[src/rtl/pipeline_stall_controller_pkg.sv]
// Shared definitions for the decode-stage stall/flush sequencer: controller states,
// the hard-wired zero register and the grouped stage enable/flush bundles.
package pipeline_stall_controller_pkg;

    typedef enum logic [1:0] {
        RUN    = 2'd0,
        D_WAIT = 2'd1,
        I_WAIT = 2'd2
    } ctrlState_t;

    localparam int unsigned REG_ZERO = 0;

    typedef struct packed {
        logic pc;
        logic ifId;
        logic idEx;
        logic exMem;
    } stageWe_t;

    typedef struct packed {
        logic ifId;
        logic idEx;
        logic memWb;
    } stageFlush_t;

    // Stage enables/flushes while the D-cache refill holds everything up to EX/MEM.
    function automatic stageWe_t dMissWe();
        return stageWe_t'(4'b0000);
    endfunction

    function automatic stageFlush_t dMissFlush();
        stageFlush_t f;
        f       = '0;
        f.memWb = 1'b1;
        return f;
    endfunction

endpackage

[src/rtl/pipeline_stall_controller_if.sv]
// Hazard/miss inputs and stage-control outputs of the stall controller.
// The pipeline side uses the master modport, the controller the slave modport.
interface pipeline_stall_controller_if #(
    parameter int REG_ADDR_W = 5,
    parameter int CNT_W      = 16
);
    import pipeline_stall_controller_pkg::*;

    logic [REG_ADDR_W-1:0] id_rs;
    logic [REG_ADDR_W-1:0] id_rt;
    logic [REG_ADDR_W-1:0] ex_rt;
    logic                  ex_mem_read;
    logic                  ex_branch_taken;
    logic                  if_miss;
    logic                  if_fill_done;
    logic                  mem_miss;
    logic                  mem_fill_done;

    logic                  pc_we;
    logic                  if_id_we;
    logic                  id_ex_we;
    logic                  ex_mem_we;
    logic                  if_id_flush;
    logic                  id_ex_flush;
    logic                  mem_wb_flush;
    ctrlState_t            ctrl_state;
    logic [CNT_W-1:0]      stall_count;
    logic                  timeout_err;

    modport master (
        output id_rs, id_rt, ex_rt, ex_mem_read, ex_branch_taken,
               if_miss, if_fill_done, mem_miss, mem_fill_done,
        input  pc_we, if_id_we, id_ex_we, ex_mem_we,
               if_id_flush, id_ex_flush, mem_wb_flush,
               ctrl_state, stall_count, timeout_err
    );

    modport slave (
        input  id_rs, id_rt, ex_rt, ex_mem_read, ex_branch_taken,
               if_miss, if_fill_done, mem_miss, mem_fill_done,
        output pc_we, if_id_we, id_ex_we, ex_mem_we,
               if_id_flush, id_ex_flush, mem_wb_flush,
               ctrl_state, stall_count, timeout_err
    );

endinterface

[src/rtl/pipeline_stall_controller_load_use_detect.sv]
// Load-use hazard compare between the load in EX and the sources of the instruction in ID.
// Register zero is hard-wired, so a load targeting it never creates a dependency.
module load_use_detect
    import pipeline_stall_controller_pkg::*;
#(
    parameter int REG_ADDR_W = 5
) (
    input  logic [REG_ADDR_W-1:0] idRs,
    input  logic [REG_ADDR_W-1:0] idRt,
    input  logic [REG_ADDR_W-1:0] exRt,
    input  logic                  exMemRead,
    output logic                  hazard
);

    always_comb begin
        hazard = exMemRead
              && (exRt != REG_ADDR_W'(REG_ZERO))
              && ((idRs == exRt) || (idRt == exRt));
    end

endmodule

[src/rtl/pipeline_stall_controller.sv]
// Decode-stage stall/flush sequencer: merges load-use, taken-branch and cache-miss waits
// into per-stage write enables and flushes, counts stall cycles and flags hung refills.
module pipeline_stall_controller
    import pipeline_stall_controller_pkg::*;
#(
    parameter int REG_ADDR_W   = 5,
    parameter int CNT_W        = 16,
    parameter int MISS_TIMEOUT = 255
) (
    input  logic                         clk,
    input  logic                         reset,
    pipeline_stall_controller_if.slave   bus
);

    localparam int WAIT_W = $clog2(MISS_TIMEOUT + 1);

    ctrlState_t        state;
    ctrlState_t        stateNext;
    logic              iPending;
    logic              iPendingNext;
    logic              redirectPending;
    logic              redirectPendingNext;
    logic [WAIT_W-1:0] waitCnt;
    logic [WAIT_W-1:0] waitCntNext;
    logic [CNT_W-1:0]  stallCount;
    logic              timeoutErr;
    logic              loadUse;
    stageWe_t          we;
    stageFlush_t       flush;

    load_use_detect #(
        .REG_ADDR_W (REG_ADDR_W)
    ) uLoadUse (
        .idRs      (bus.id_rs),
        .idRt      (bus.id_rt),
        .exRt      (bus.ex_rt),
        .exMemRead (bus.ex_mem_read),
        .hazard    (loadUse)
    );

    always_ff @(posedge clk or posedge reset) begin
        if (reset) begin
            state           <= RUN;
            iPending        <= 1'b0;
            redirectPending <= 1'b0;
        end else begin
            state           <= stateNext;
            iPending        <= iPendingNext;
            redirectPending <= redirectPendingNext;
        end
    end

    always_comb begin
        stateNext           = state;
        iPendingNext        = iPending;
        redirectPendingNext = redirectPending;
        we                  = '1;
        flush               = '0;

        case (state)
            RUN: begin
                if (bus.mem_miss) begin
                    we           = dMissWe();
                    flush        = dMissFlush();
                    stateNext    = D_WAIT;
                    iPendingNext = bus.if_miss;
                end else if (bus.ex_branch_taken) begin
                    flush.ifId = 1'b1;
                    flush.idEx = 1'b1;
                    if (bus.if_miss) begin
                        stateNext           = I_WAIT;
                        redirectPendingNext = 1'b1;
                    end
                end else if (loadUse) begin
                    // A concurrent I-miss is dropped here; the held PC refetches it.
                    we.pc      = 1'b0;
                    we.ifId    = 1'b0;
                    flush.idEx = 1'b1;
                end else if (bus.if_miss) begin
                    we.pc      = 1'b0;
                    flush.ifId = 1'b1;
                    stateNext  = I_WAIT;
                end
            end

            D_WAIT: begin
                if (bus.if_fill_done) begin
                    iPendingNext = 1'b0;
                end else if (bus.if_miss) begin
                    iPendingNext = 1'b1;
                end
                if (bus.mem_fill_done) begin
                    stateNext    = iPendingNext ? I_WAIT : RUN;
                    iPendingNext = 1'b0;
                end else begin
                    we    = dMissWe();
                    flush = dMissFlush();
                end
            end

            I_WAIT: begin
                if (bus.mem_miss) begin
                    we           = dMissWe();
                    flush        = dMissFlush();
                    stateNext    = D_WAIT;
                    iPendingNext = !bus.if_fill_done;
                end else begin
                    we.pc      = 1'b0;
                    flush.ifId = 1'b1;
                    if (bus.ex_branch_taken) begin
                        we.pc               = 1'b1;
                        flush.idEx          = 1'b1;
                        redirectPendingNext = 1'b1;
                    end
                    // A fill for a redirected fetch is wrong-path and must not enter ID.
                    if (bus.if_fill_done) begin
                        stateNext = RUN;
                        if (!(redirectPending || bus.ex_branch_taken)) begin
                            we.pc      = 1'b1;
                            we.ifId    = 1'b1;
                            flush.ifId = 1'b0;
                        end
                    end
                end
            end

            default: begin
                stateNext = RUN;
            end
        endcase

        if (stateNext == RUN) begin
            redirectPendingNext = 1'b0;
        end

        if (reset) begin
            we    = '0;
            flush = '1;
        end
    end

    // Wait streak length; starts at the first edge spent inside a wait and holds at the limit.
    always_comb begin
        waitCntNext = '0;
        if ((stateNext != RUN) && (state != RUN)) begin
            if (waitCnt != WAIT_W'(MISS_TIMEOUT)) begin
                waitCntNext = waitCnt + WAIT_W'(1);
            end else begin
                waitCntNext = waitCnt;
            end
        end
    end

    always_ff @(posedge clk or posedge reset) begin
        if (reset) begin
            waitCnt    <= '0;
            stallCount <= '0;
            timeoutErr <= 1'b0;
        end else begin
            waitCnt <= waitCntNext;
            if (!we.pc && (stallCount != '1)) begin
                stallCount <= stallCount + CNT_W'(1);
            end
            if (waitCntNext == WAIT_W'(MISS_TIMEOUT)) begin
                timeoutErr <= 1'b1;
            end
        end
    end

    assign bus.pc_we        = we.pc;
    assign bus.if_id_we     = we.ifId;
    assign bus.id_ex_we     = we.idEx;
    assign bus.ex_mem_we    = we.exMem;
    assign bus.if_id_flush  = flush.ifId;
    assign bus.id_ex_flush  = flush.idEx;
    assign bus.mem_wb_flush = flush.memWb;
    assign bus.ctrl_state   = state;
    assign bus.stall_count  = stallCount;
    assign bus.timeout_err  = timeoutErr;

endmodule

[src/flat_wrapper.sv]
// flat-port wrapper written by rule: the top's interface ports become plain ports
module pipeline_stall_controller_flat import pipeline_stall_controller_pkg::*;
#(
    parameter int REG_ADDR_W   = 5,
    parameter int CNT_W        = 16,
    parameter int MISS_TIMEOUT = 255
)
  (clk, reset, bus_id_rs, bus_id_rt, bus_ex_rt, bus_ex_mem_read, bus_ex_branch_taken, bus_if_miss, bus_if_fill_done, bus_mem_miss, bus_mem_fill_done, bus_pc_we, bus_if_id_we, bus_id_ex_we, bus_ex_mem_we, bus_if_id_flush, bus_id_ex_flush, bus_mem_wb_flush, bus_ctrl_state, bus_stall_count, bus_timeout_err);
  pipeline_stall_controller_if #(.REG_ADDR_W(REG_ADDR_W), .CNT_W(CNT_W)) bus_i ();
  input  logic clk;
  input  logic reset;
  input wire logic [$bits(bus_i.id_rs)-1:0] bus_id_rs;
  input wire logic [$bits(bus_i.id_rt)-1:0] bus_id_rt;
  input wire logic [$bits(bus_i.ex_rt)-1:0] bus_ex_rt;
  input wire logic [$bits(bus_i.ex_mem_read)-1:0] bus_ex_mem_read;
  input wire logic [$bits(bus_i.ex_branch_taken)-1:0] bus_ex_branch_taken;
  input wire logic [$bits(bus_i.if_miss)-1:0] bus_if_miss;
  input wire logic [$bits(bus_i.if_fill_done)-1:0] bus_if_fill_done;
  input wire logic [$bits(bus_i.mem_miss)-1:0] bus_mem_miss;
  input wire logic [$bits(bus_i.mem_fill_done)-1:0] bus_mem_fill_done;
  output wire logic [$bits(bus_i.pc_we)-1:0] bus_pc_we;
  output wire logic [$bits(bus_i.if_id_we)-1:0] bus_if_id_we;
  output wire logic [$bits(bus_i.id_ex_we)-1:0] bus_id_ex_we;
  output wire logic [$bits(bus_i.ex_mem_we)-1:0] bus_ex_mem_we;
  output wire logic [$bits(bus_i.if_id_flush)-1:0] bus_if_id_flush;
  output wire logic [$bits(bus_i.id_ex_flush)-1:0] bus_id_ex_flush;
  output wire logic [$bits(bus_i.mem_wb_flush)-1:0] bus_mem_wb_flush;
  output wire logic [$bits(bus_i.ctrl_state)-1:0] bus_ctrl_state;
  output wire logic [$bits(bus_i.stall_count)-1:0] bus_stall_count;
  output wire logic [$bits(bus_i.timeout_err)-1:0] bus_timeout_err;
  assign bus_i.id_rs = bus_id_rs;
  assign bus_i.id_rt = bus_id_rt;
  assign bus_i.ex_rt = bus_ex_rt;
  assign bus_i.ex_mem_read = bus_ex_mem_read;
  assign bus_i.ex_branch_taken = bus_ex_branch_taken;
  assign bus_i.if_miss = bus_if_miss;
  assign bus_i.if_fill_done = bus_if_fill_done;
  assign bus_i.mem_miss = bus_mem_miss;
  assign bus_i.mem_fill_done = bus_mem_fill_done;
  assign bus_pc_we = bus_i.pc_we;
  assign bus_if_id_we = bus_i.if_id_we;
  assign bus_id_ex_we = bus_i.id_ex_we;
  assign bus_ex_mem_we = bus_i.ex_mem_we;
  assign bus_if_id_flush = bus_i.if_id_flush;
  assign bus_id_ex_flush = bus_i.id_ex_flush;
  assign bus_mem_wb_flush = bus_i.mem_wb_flush;
  assign bus_ctrl_state = bus_i.ctrl_state;
  assign bus_stall_count = bus_i.stall_count;
  assign bus_timeout_err = bus_i.timeout_err;
  pipeline_stall_controller #(.REG_ADDR_W(REG_ADDR_W), .CNT_W(CNT_W), .MISS_TIMEOUT(MISS_TIMEOUT)) u_core (.clk(clk), .reset(reset), .bus(bus_i));
endmodule
[config.mk]
export PLATFORM = ihp-sg13g2
export DESIGN_NAME = pipeline_stall_controller_flat
export DESIGN_NICKNAME = d
export VERILOG_FILES = /design/src/rtl/pipeline_stall_controller_pkg.sv /design/src/rtl/pipeline_stall_controller_if.sv /design/src/rtl/pipeline_stall_controller_load_use_detect.sv /design/src/rtl/pipeline_stall_controller.sv /design/src/flat_wrapper.sv
export SDC_FILE = /design/constraint.sdc
export NUM_CORES = 1
export LEC_CHECK = 0
export BUFFER_PORTS_ARGS = -buffer_cell sg13g2_buf_2
export CAP_MARGIN = 10
export CORE_MARGIN = 30
export CORE_UTILIZATION = 35
export CTS_BUF_LIST = sg13g2_buf_2 sg13g2_buf_4 sg13g2_buf_8
export DETAILED_ROUTE_END_ITERATION = 8
export GPL_TIMING_DRIVEN = 1
export PLACE_DENSITY_LB_ADDON = 0.15
export RECOVER_POWER = 50
export SYNTH_ARGS = -nofsm -noshare
export SYNTH_HDL_FRONTEND = slang
export SYNTH_HIERARCHICAL = 1
export SYNTH_SLANG_ARGS = --single-unit
[constraint.sdc]
create_clock -name clk -period 1.52 [get_ports clk]
set_input_delay 0.152 -clock clk [delete_from_list [all_inputs] [get_ports clk]]
set_output_delay 0.152 -clock clk [all_outputs]
set_load 0.01 [all_outputs]
# == Word level (Yosys, flattened, before mapping) ==
# Index checks and enable logic that the tools add are counted.
# totals
output_inout_bits,26
in_bits,23
reg_bits,29
wordCells,89
# classes
add_sub_neg,2
eq_ne,14
muxes,50
reduce_logical,17
# ops
op,n
2-bit two-way mux,17
1-bit two-way mux,23
16-bit by 1-bit adder with 16-bit output (second input constant),1
8-bit two-way mux,2
16-bit != test (second input constant),1
3-bit by 2-bit != test with 1-bit output (second input constant),5
4-bit one-hot mux with 3 select lines,1
5-bit equality test,2
3-bit one-hot mux with 3 select lines,1
8-bit by 1-bit adder with 8-bit output (second input constant),1
8-bit equality test (second input constant),1
4-bit two-way mux,2
8-bit != test (second input constant),1
2-bit one-hot mux with 3 select lines,1
6-bit AND reduction,1
3-bit nonzero test,2
5-bit nonzero test,1
1-bit logical AND,4
2-bit logical NOT,2
2-bit != test (second input constant),2
2-bit nonzero test,2
3-bit two-way mux,1
1-bit one-hot mux with 3 select lines,1
3-bit AND reduction,1
5 further kinds,7

# == Longest topological paths before layout ==
# logic_depth
word_depth,11
ltp_mapped,12
mapped_depth_nobuf,10

# == Hierarchy ==
# Netlist, hierarchy kept.
# modules_own_cells
module,instances,cells_per_inst,seq_area_each_um2,area_each_um2
pipeline_stall_controller,1,175,1420.7,3000.9
load_use_detect,1,17,0.0,228.6

# == Worst setup path after synthesis ==
# OpenSTA, ideal clock, no wires.
# synth_path
path_type,input-to-reg
from,input port bus_id_rt[3]
to,"register u_core.stallCount[14], in the netlist u_core/bus.stall_count[14]"
path_buffers,2
t_arrival_ps,1223
required_time_ps,1398
cell_stages,12
setup_slack_ps,175
setup_ps,122
cell_sequence,xor2_1 > nor3_2 > nand3_1 > a21oi_1 > nor2_1 > a22oi_1 > and3_1 > buf_8 > inv_8 > buf_16 > nor3_2 > mux2_1
# synth_between
elab_chain_len,10
# synth_lines
item,line,text
from (decl),flat_wrapper.sv:13,input wire logic [$bits(bus_i.id_rt)-1:0] bus_id_rt;
5-bit equality test,pipeline_stall_controller_load_use_detect.sv:18,&& ((idRs == exRt) || (idRt == exRt));
1-bit logical OR,pipeline_stall_controller_load_use_detect.sv:18,
1-bit logical AND,pipeline_stall_controller_load_use_detect.sv:18,
via u_core.loadUse,pipeline_stall_controller.sv:27,logic loadUse;
1-bit two-way mux,pipeline_stall_controller.sv:74,end else if (loadUse) begin
2-bit two-way mux,pipeline_stall_controller.sv:67,end else if (bus.ex_branch_taken) begin
2-bit two-way mux,pipeline_stall_controller.sv:62,if (bus.mem_miss) begin
4-bit one-hot mux with 3 select lines,pipeline_stall_controller.sv:60,case (state)
4-bit two-way mux,pipeline_stall_controller.sv:136,if (reset) begin
via bus_pc_we,flat_wrapper.sv:21,output wire logic [$bits(bus_i.pc_we)-1:0] bus_pc_we;
1-bit logical NOT,pipeline_stall_controller.sv:161,if (!we.pc && (stallCount != '1)) begin
1-bit logical AND,pipeline_stall_controller.sv:161,
to (signal assigned),pipeline_stall_controller.sv:162,stallCount <= stallCount + CNT_W'(1);
to (decl),pipeline_stall_controller.sv:25,logic [CNT_W-1:0] stallCount;
# The timed path passes the listed nets, and every way through them passes these cells.
# A chain may end at the register's enable or synchronous reset.

# == Worst setup path after layout ==
# layout_path
from,input port bus_ex_rt[3]
to,output port bus_if_id_flush
# layout_between
elab_chain_len,8
word_cells_on_any_way,11
cone_classes,eq/ne: 2; mux: 5; reduce/logical: 4
# layout_lines
item,line,text
from (decl),flat_wrapper.sv:14,input wire logic [$bits(bus_i.ex_rt)-1:0] bus_ex_rt;
5-bit equality test / 5-bit nonzero test (equally long branches),"pipeline_stall_controller_load_use_detect.sv:18, pipeline_stall_controller_load_use_detect.sv:17",
1-bit logical OR / 1-bit logical AND (equally long branches),"pipeline_stall_controller_load_use_detect.sv:18, pipeline_stall_controller_load_use_detect.sv:17",
1-bit logical AND *,pipeline_stall_controller_load_use_detect.sv:18,
via u_core.loadUse,pipeline_stall_controller.sv:27,
1-bit two-way mux *,pipeline_stall_controller.sv:74,
2-bit two-way mux *,pipeline_stall_controller.sv:67,
2-bit two-way mux *,pipeline_stall_controller.sv:62,
3-bit one-hot mux with 3 select lines *,pipeline_stall_controller.sv:60,
3-bit two-way mux *,pipeline_stall_controller.sv:136,
to (decl),flat_wrapper.sv:25,output wire logic [$bits(bus_i.if_id_flush)-1:0] bus_if_id_flush;
# Mark *: on every way through the listed nets, which the timed path passes. The rest lies on a longest branch.

==> results.cfg <==
[sta]
max_slew_margin_pct = 90.80
worst_slew_pin_slew_ns = 0.2306
clock_skew_ns = 0.003046
rsz0062_at_grt = no
period_minus_slack_ns = 1.370
setup-violations-final = 0
drv_fanout = 0
hold_violations = 0
drv_slew = 0
period_share_pct = 90.16
holdWs_ns = 0.1883
fmax_mhz = 729.7
fin_setup_tns_ns = 0

[drt]
remaining_drc_errors = 0
wl_per_cell_um = 25.99
wirelength_mm = 6.654
num_vias = 1509
route.metal3.wl_mm = 2.837
metal2Wirelength_mm = 3.701
viasPerCell = 5.895
ant_nets = 0
drtPass1Iterations = 4
wl_metal4_um = 115
first_iter_violations = 56

[synthesis]
syn-num-nets = 215
yosysSeqAreaShare_pct = 43.99
yosysWarnings = 5
avgSynthCellArea_sq_um = 16.82
synth_xor_xnor_area_share_pct = 11.69
synth_compound_area_share_pct = 7.637
synth_cell_types = 34
synth_comb_area_leader = simple AND/OR/NAND/NOR gates
syn_inst = 192
ys_seq_elements = 29
netlist_area_sq_um = 3230
synth_mux_area_share_pct = 1.685
synth-simple-area-share_pct = 27.36

[finish]
antennaDiodeCount = 0
multi_input_area_sq_um = 1562
design_area_sq_um = 3721
regArea_sq_um = 1421
nNetsFinal = 278
layout_commonest_cell = buf_2
area_growth_pct = 15.22
utilization_pct = 41.23
fill_cells = 573
final_cell_mix = buf_2 (34), dfrbpq_1 (29), buf_1 (24)
layout-drive-gt1-share_pct = 22.66

[pwr]
seqPwrFrac_pct = 59.7
power.share.switching_pct = 26.14
pwr-share-comb_pct = 23.2
power_density_nw_per_um2 = 638.2
clkPwrFrac_pct = 17.1
vdd_drop_max_mv = 5.418
power.leakage_nw = 347.2
p_int_w = 0.001754
p_switching_w = 0.0006209

[worst_setup_path]
start_kind = primary input
critPathBufInv = 4
cp.arrival_ns = 1.22
crit_chain = buf_2, xor2_1, nor3_2, nand3_1, a21oi_1, buf_1, nand2b_1, and4_1, buf_1, nor2_1, o21ai_1, buf_2
crit_path_end_kind = primary output
slowest_delay_ns = 0.12
crit_fanout = 3
cp-startpoint = bus_ex_rt[3]
cp.required_ns = 1.37
crit_family = simple AND/OR/NAND/NOR gates
critPathSlowestCell = xor2_1
path_class = primary input to primary output
r2r_start = u_core/bus.stall_count[4]

[grt]
first_global_vias = 1612
grt_max_degree = 9
antenna_found_initial = 0
grt.overflow.total = 0
grt.total_usage_pct = 3.916
grt_pass1_wl_mm = 10.50

[clock_tree]
cts_setup_buffers = 0
clockRootBuffer = buf_4
post_cts_resized = 0
clkLatencyLatePin_ns = 0.21
cts.path.max_buffers = 2
cts_max_level = 3
cts_hold_buf = 0
tritoncts = done
clock_sinks = 29
numCtsBuffers = 9
path_clk_slew_ns = 0.04

[die]
nWellTaps = 0
die_h_um = 156.1
core.rowCount = 25
ioPinCount = 49
die_w_um = 156.1
die-area_sq_um = 24350
core-area_sq_um = 9027
start_util_pct = 35.78

[min_path]
hold_path_startpoint = bus_mem_fill_done
hold_class = primary input to register

[placement]
numPortBuffers = 48
place_congestion = 0.5555
dp.final_hpwl_mm = 5.399
placed_area_sq_um = 3600

[run]
maxCapViolCount = 0

[status]
outcome = completed
-- worst register-to-register path, delay by kind of cell (launching register included) --
family	cells	stage delay, ns
XOR/XNOR	1	0.09
flip-flops	1	0.23
AND/OR/NAND/NOR	4	0.82
-- registers in the layout, indices dropped and copies added (netlist names) --
signal and flops:
u_core/bus.ctrl_state 2, u_core/redirectPending 1, u_core/waitCnt 8, u_core/bus.timeout_err 1, u_core/iPending 1, u_core/bus.stall_count 16
-- layer usage --
metal / vias up / share of wire, % / track usage (%)
Metal1: 814 / - / -
Metal2: 670 / 56 / 9.859
Metal3: 25 / 43 / 6.213
Metal4: 0 / 1.7 / 0
Metal5: - / 0 / 0
-- stage by stage --
stage / power (W) / cells / worst slack, ns
finish: 0.002375 / 256 / 0.1496
global route: 0.002515 / 256 / 0.02926
CTS: 0.002428 / 256 / 0.1566
detailed placement: 0.002017 / 244 / 0.01998
global placement: 0.002021 / 244 / 0.02548
floorplan: 0.001798 / 192 / 0.1746
-- worst paths after layout --
| path | to | slack, ns | cells after the start |
|---|---|---|---|
| max reg2reg | u_core/bus.stall_count[7] | 0.26 | 5 |
| max | bus_if_id_flush | 0.15 | 12 |
| max in group asynchronous | u_core/bus.stall_count[6] | 0.82 | 3 |
| min in group asynchronous | u_core/bus.stall_count[5] | 0.40 | 2 |
| min | u_core/bus.ctrl_state[0] | 0.19 | 2 |
| min reg2reg | u_core/bus.timeout_err | 0.29 | 2 |
-- cells in the mapped netlist --
master	n	area (sq um)
o21ai_1	11	99.79
nand4_1	8	87.09
a21oi_1	11	99.79
nand2_2	1	10.89
nand3_1	10	90.72
and2_1	1	9.072
inv_8	1	18.14
nor3_1	2	18.14
nor4_1	4	43.55
and3_1	3	38.10
buf_4	2	29.03
nand2b_2	1	14.52
nor3_2	9	147.0
mux2_1	3	54.43
buf_1	1	7.258
nor2_1	16	116.1
xnor2_1	14	203.2
nand2_1	13	94.35
inv_1	14	76.20
or3_2	1	14.52
nor2b_1	4	36.29
or4_1	2	29.03
a221oi_1	1	14.52
buf_8	3	70.76
or2_1	3	27.22
or3_1	1	12.70
dfrbpq_1	29	1421
and4_1	2	29.03
buf_16	1	45.36
nor4_2	1	21.77
a22oi_1	3	32.55
nand3b_1	2	25.40
xor2_1	12	174.2
nand2b_1	2	18.14
-- final cells by class --
class,instances,share of cell area (%)
Inverter,15,2.535
Multi-Input combinational cell,141,41.98
Timing Repair Buffer,59,13.36
Clock buffer,9,3.510
Clock inverter,3,0.4388
Sequential cell,29,38.18
-- power groups by stage --
stage	clock network (W)	logic, W	registers [W]
CTS	0.000419	0.000586	0.00142
finish	0.000406	0.000552	0.00142
global route	0.000454	0.000619	0.00144
global placement	0	0.000589	0.00143
detailed placement	0	0.000586	0.00143
floorplan	0	0.000380	0.00142
-- logic make-up (layout without fill, tap and decap cells) --
kind of cell	after synthesis	after routing
buffers and inverters	22	86
flip-flops	29	29
AO/OA/AOI/OAI	26	26
multiplexers	3	3
AND/OR/NAND/NOR	86	86
XOR/XNOR	26	26
(Power assumes the default switching activity.)
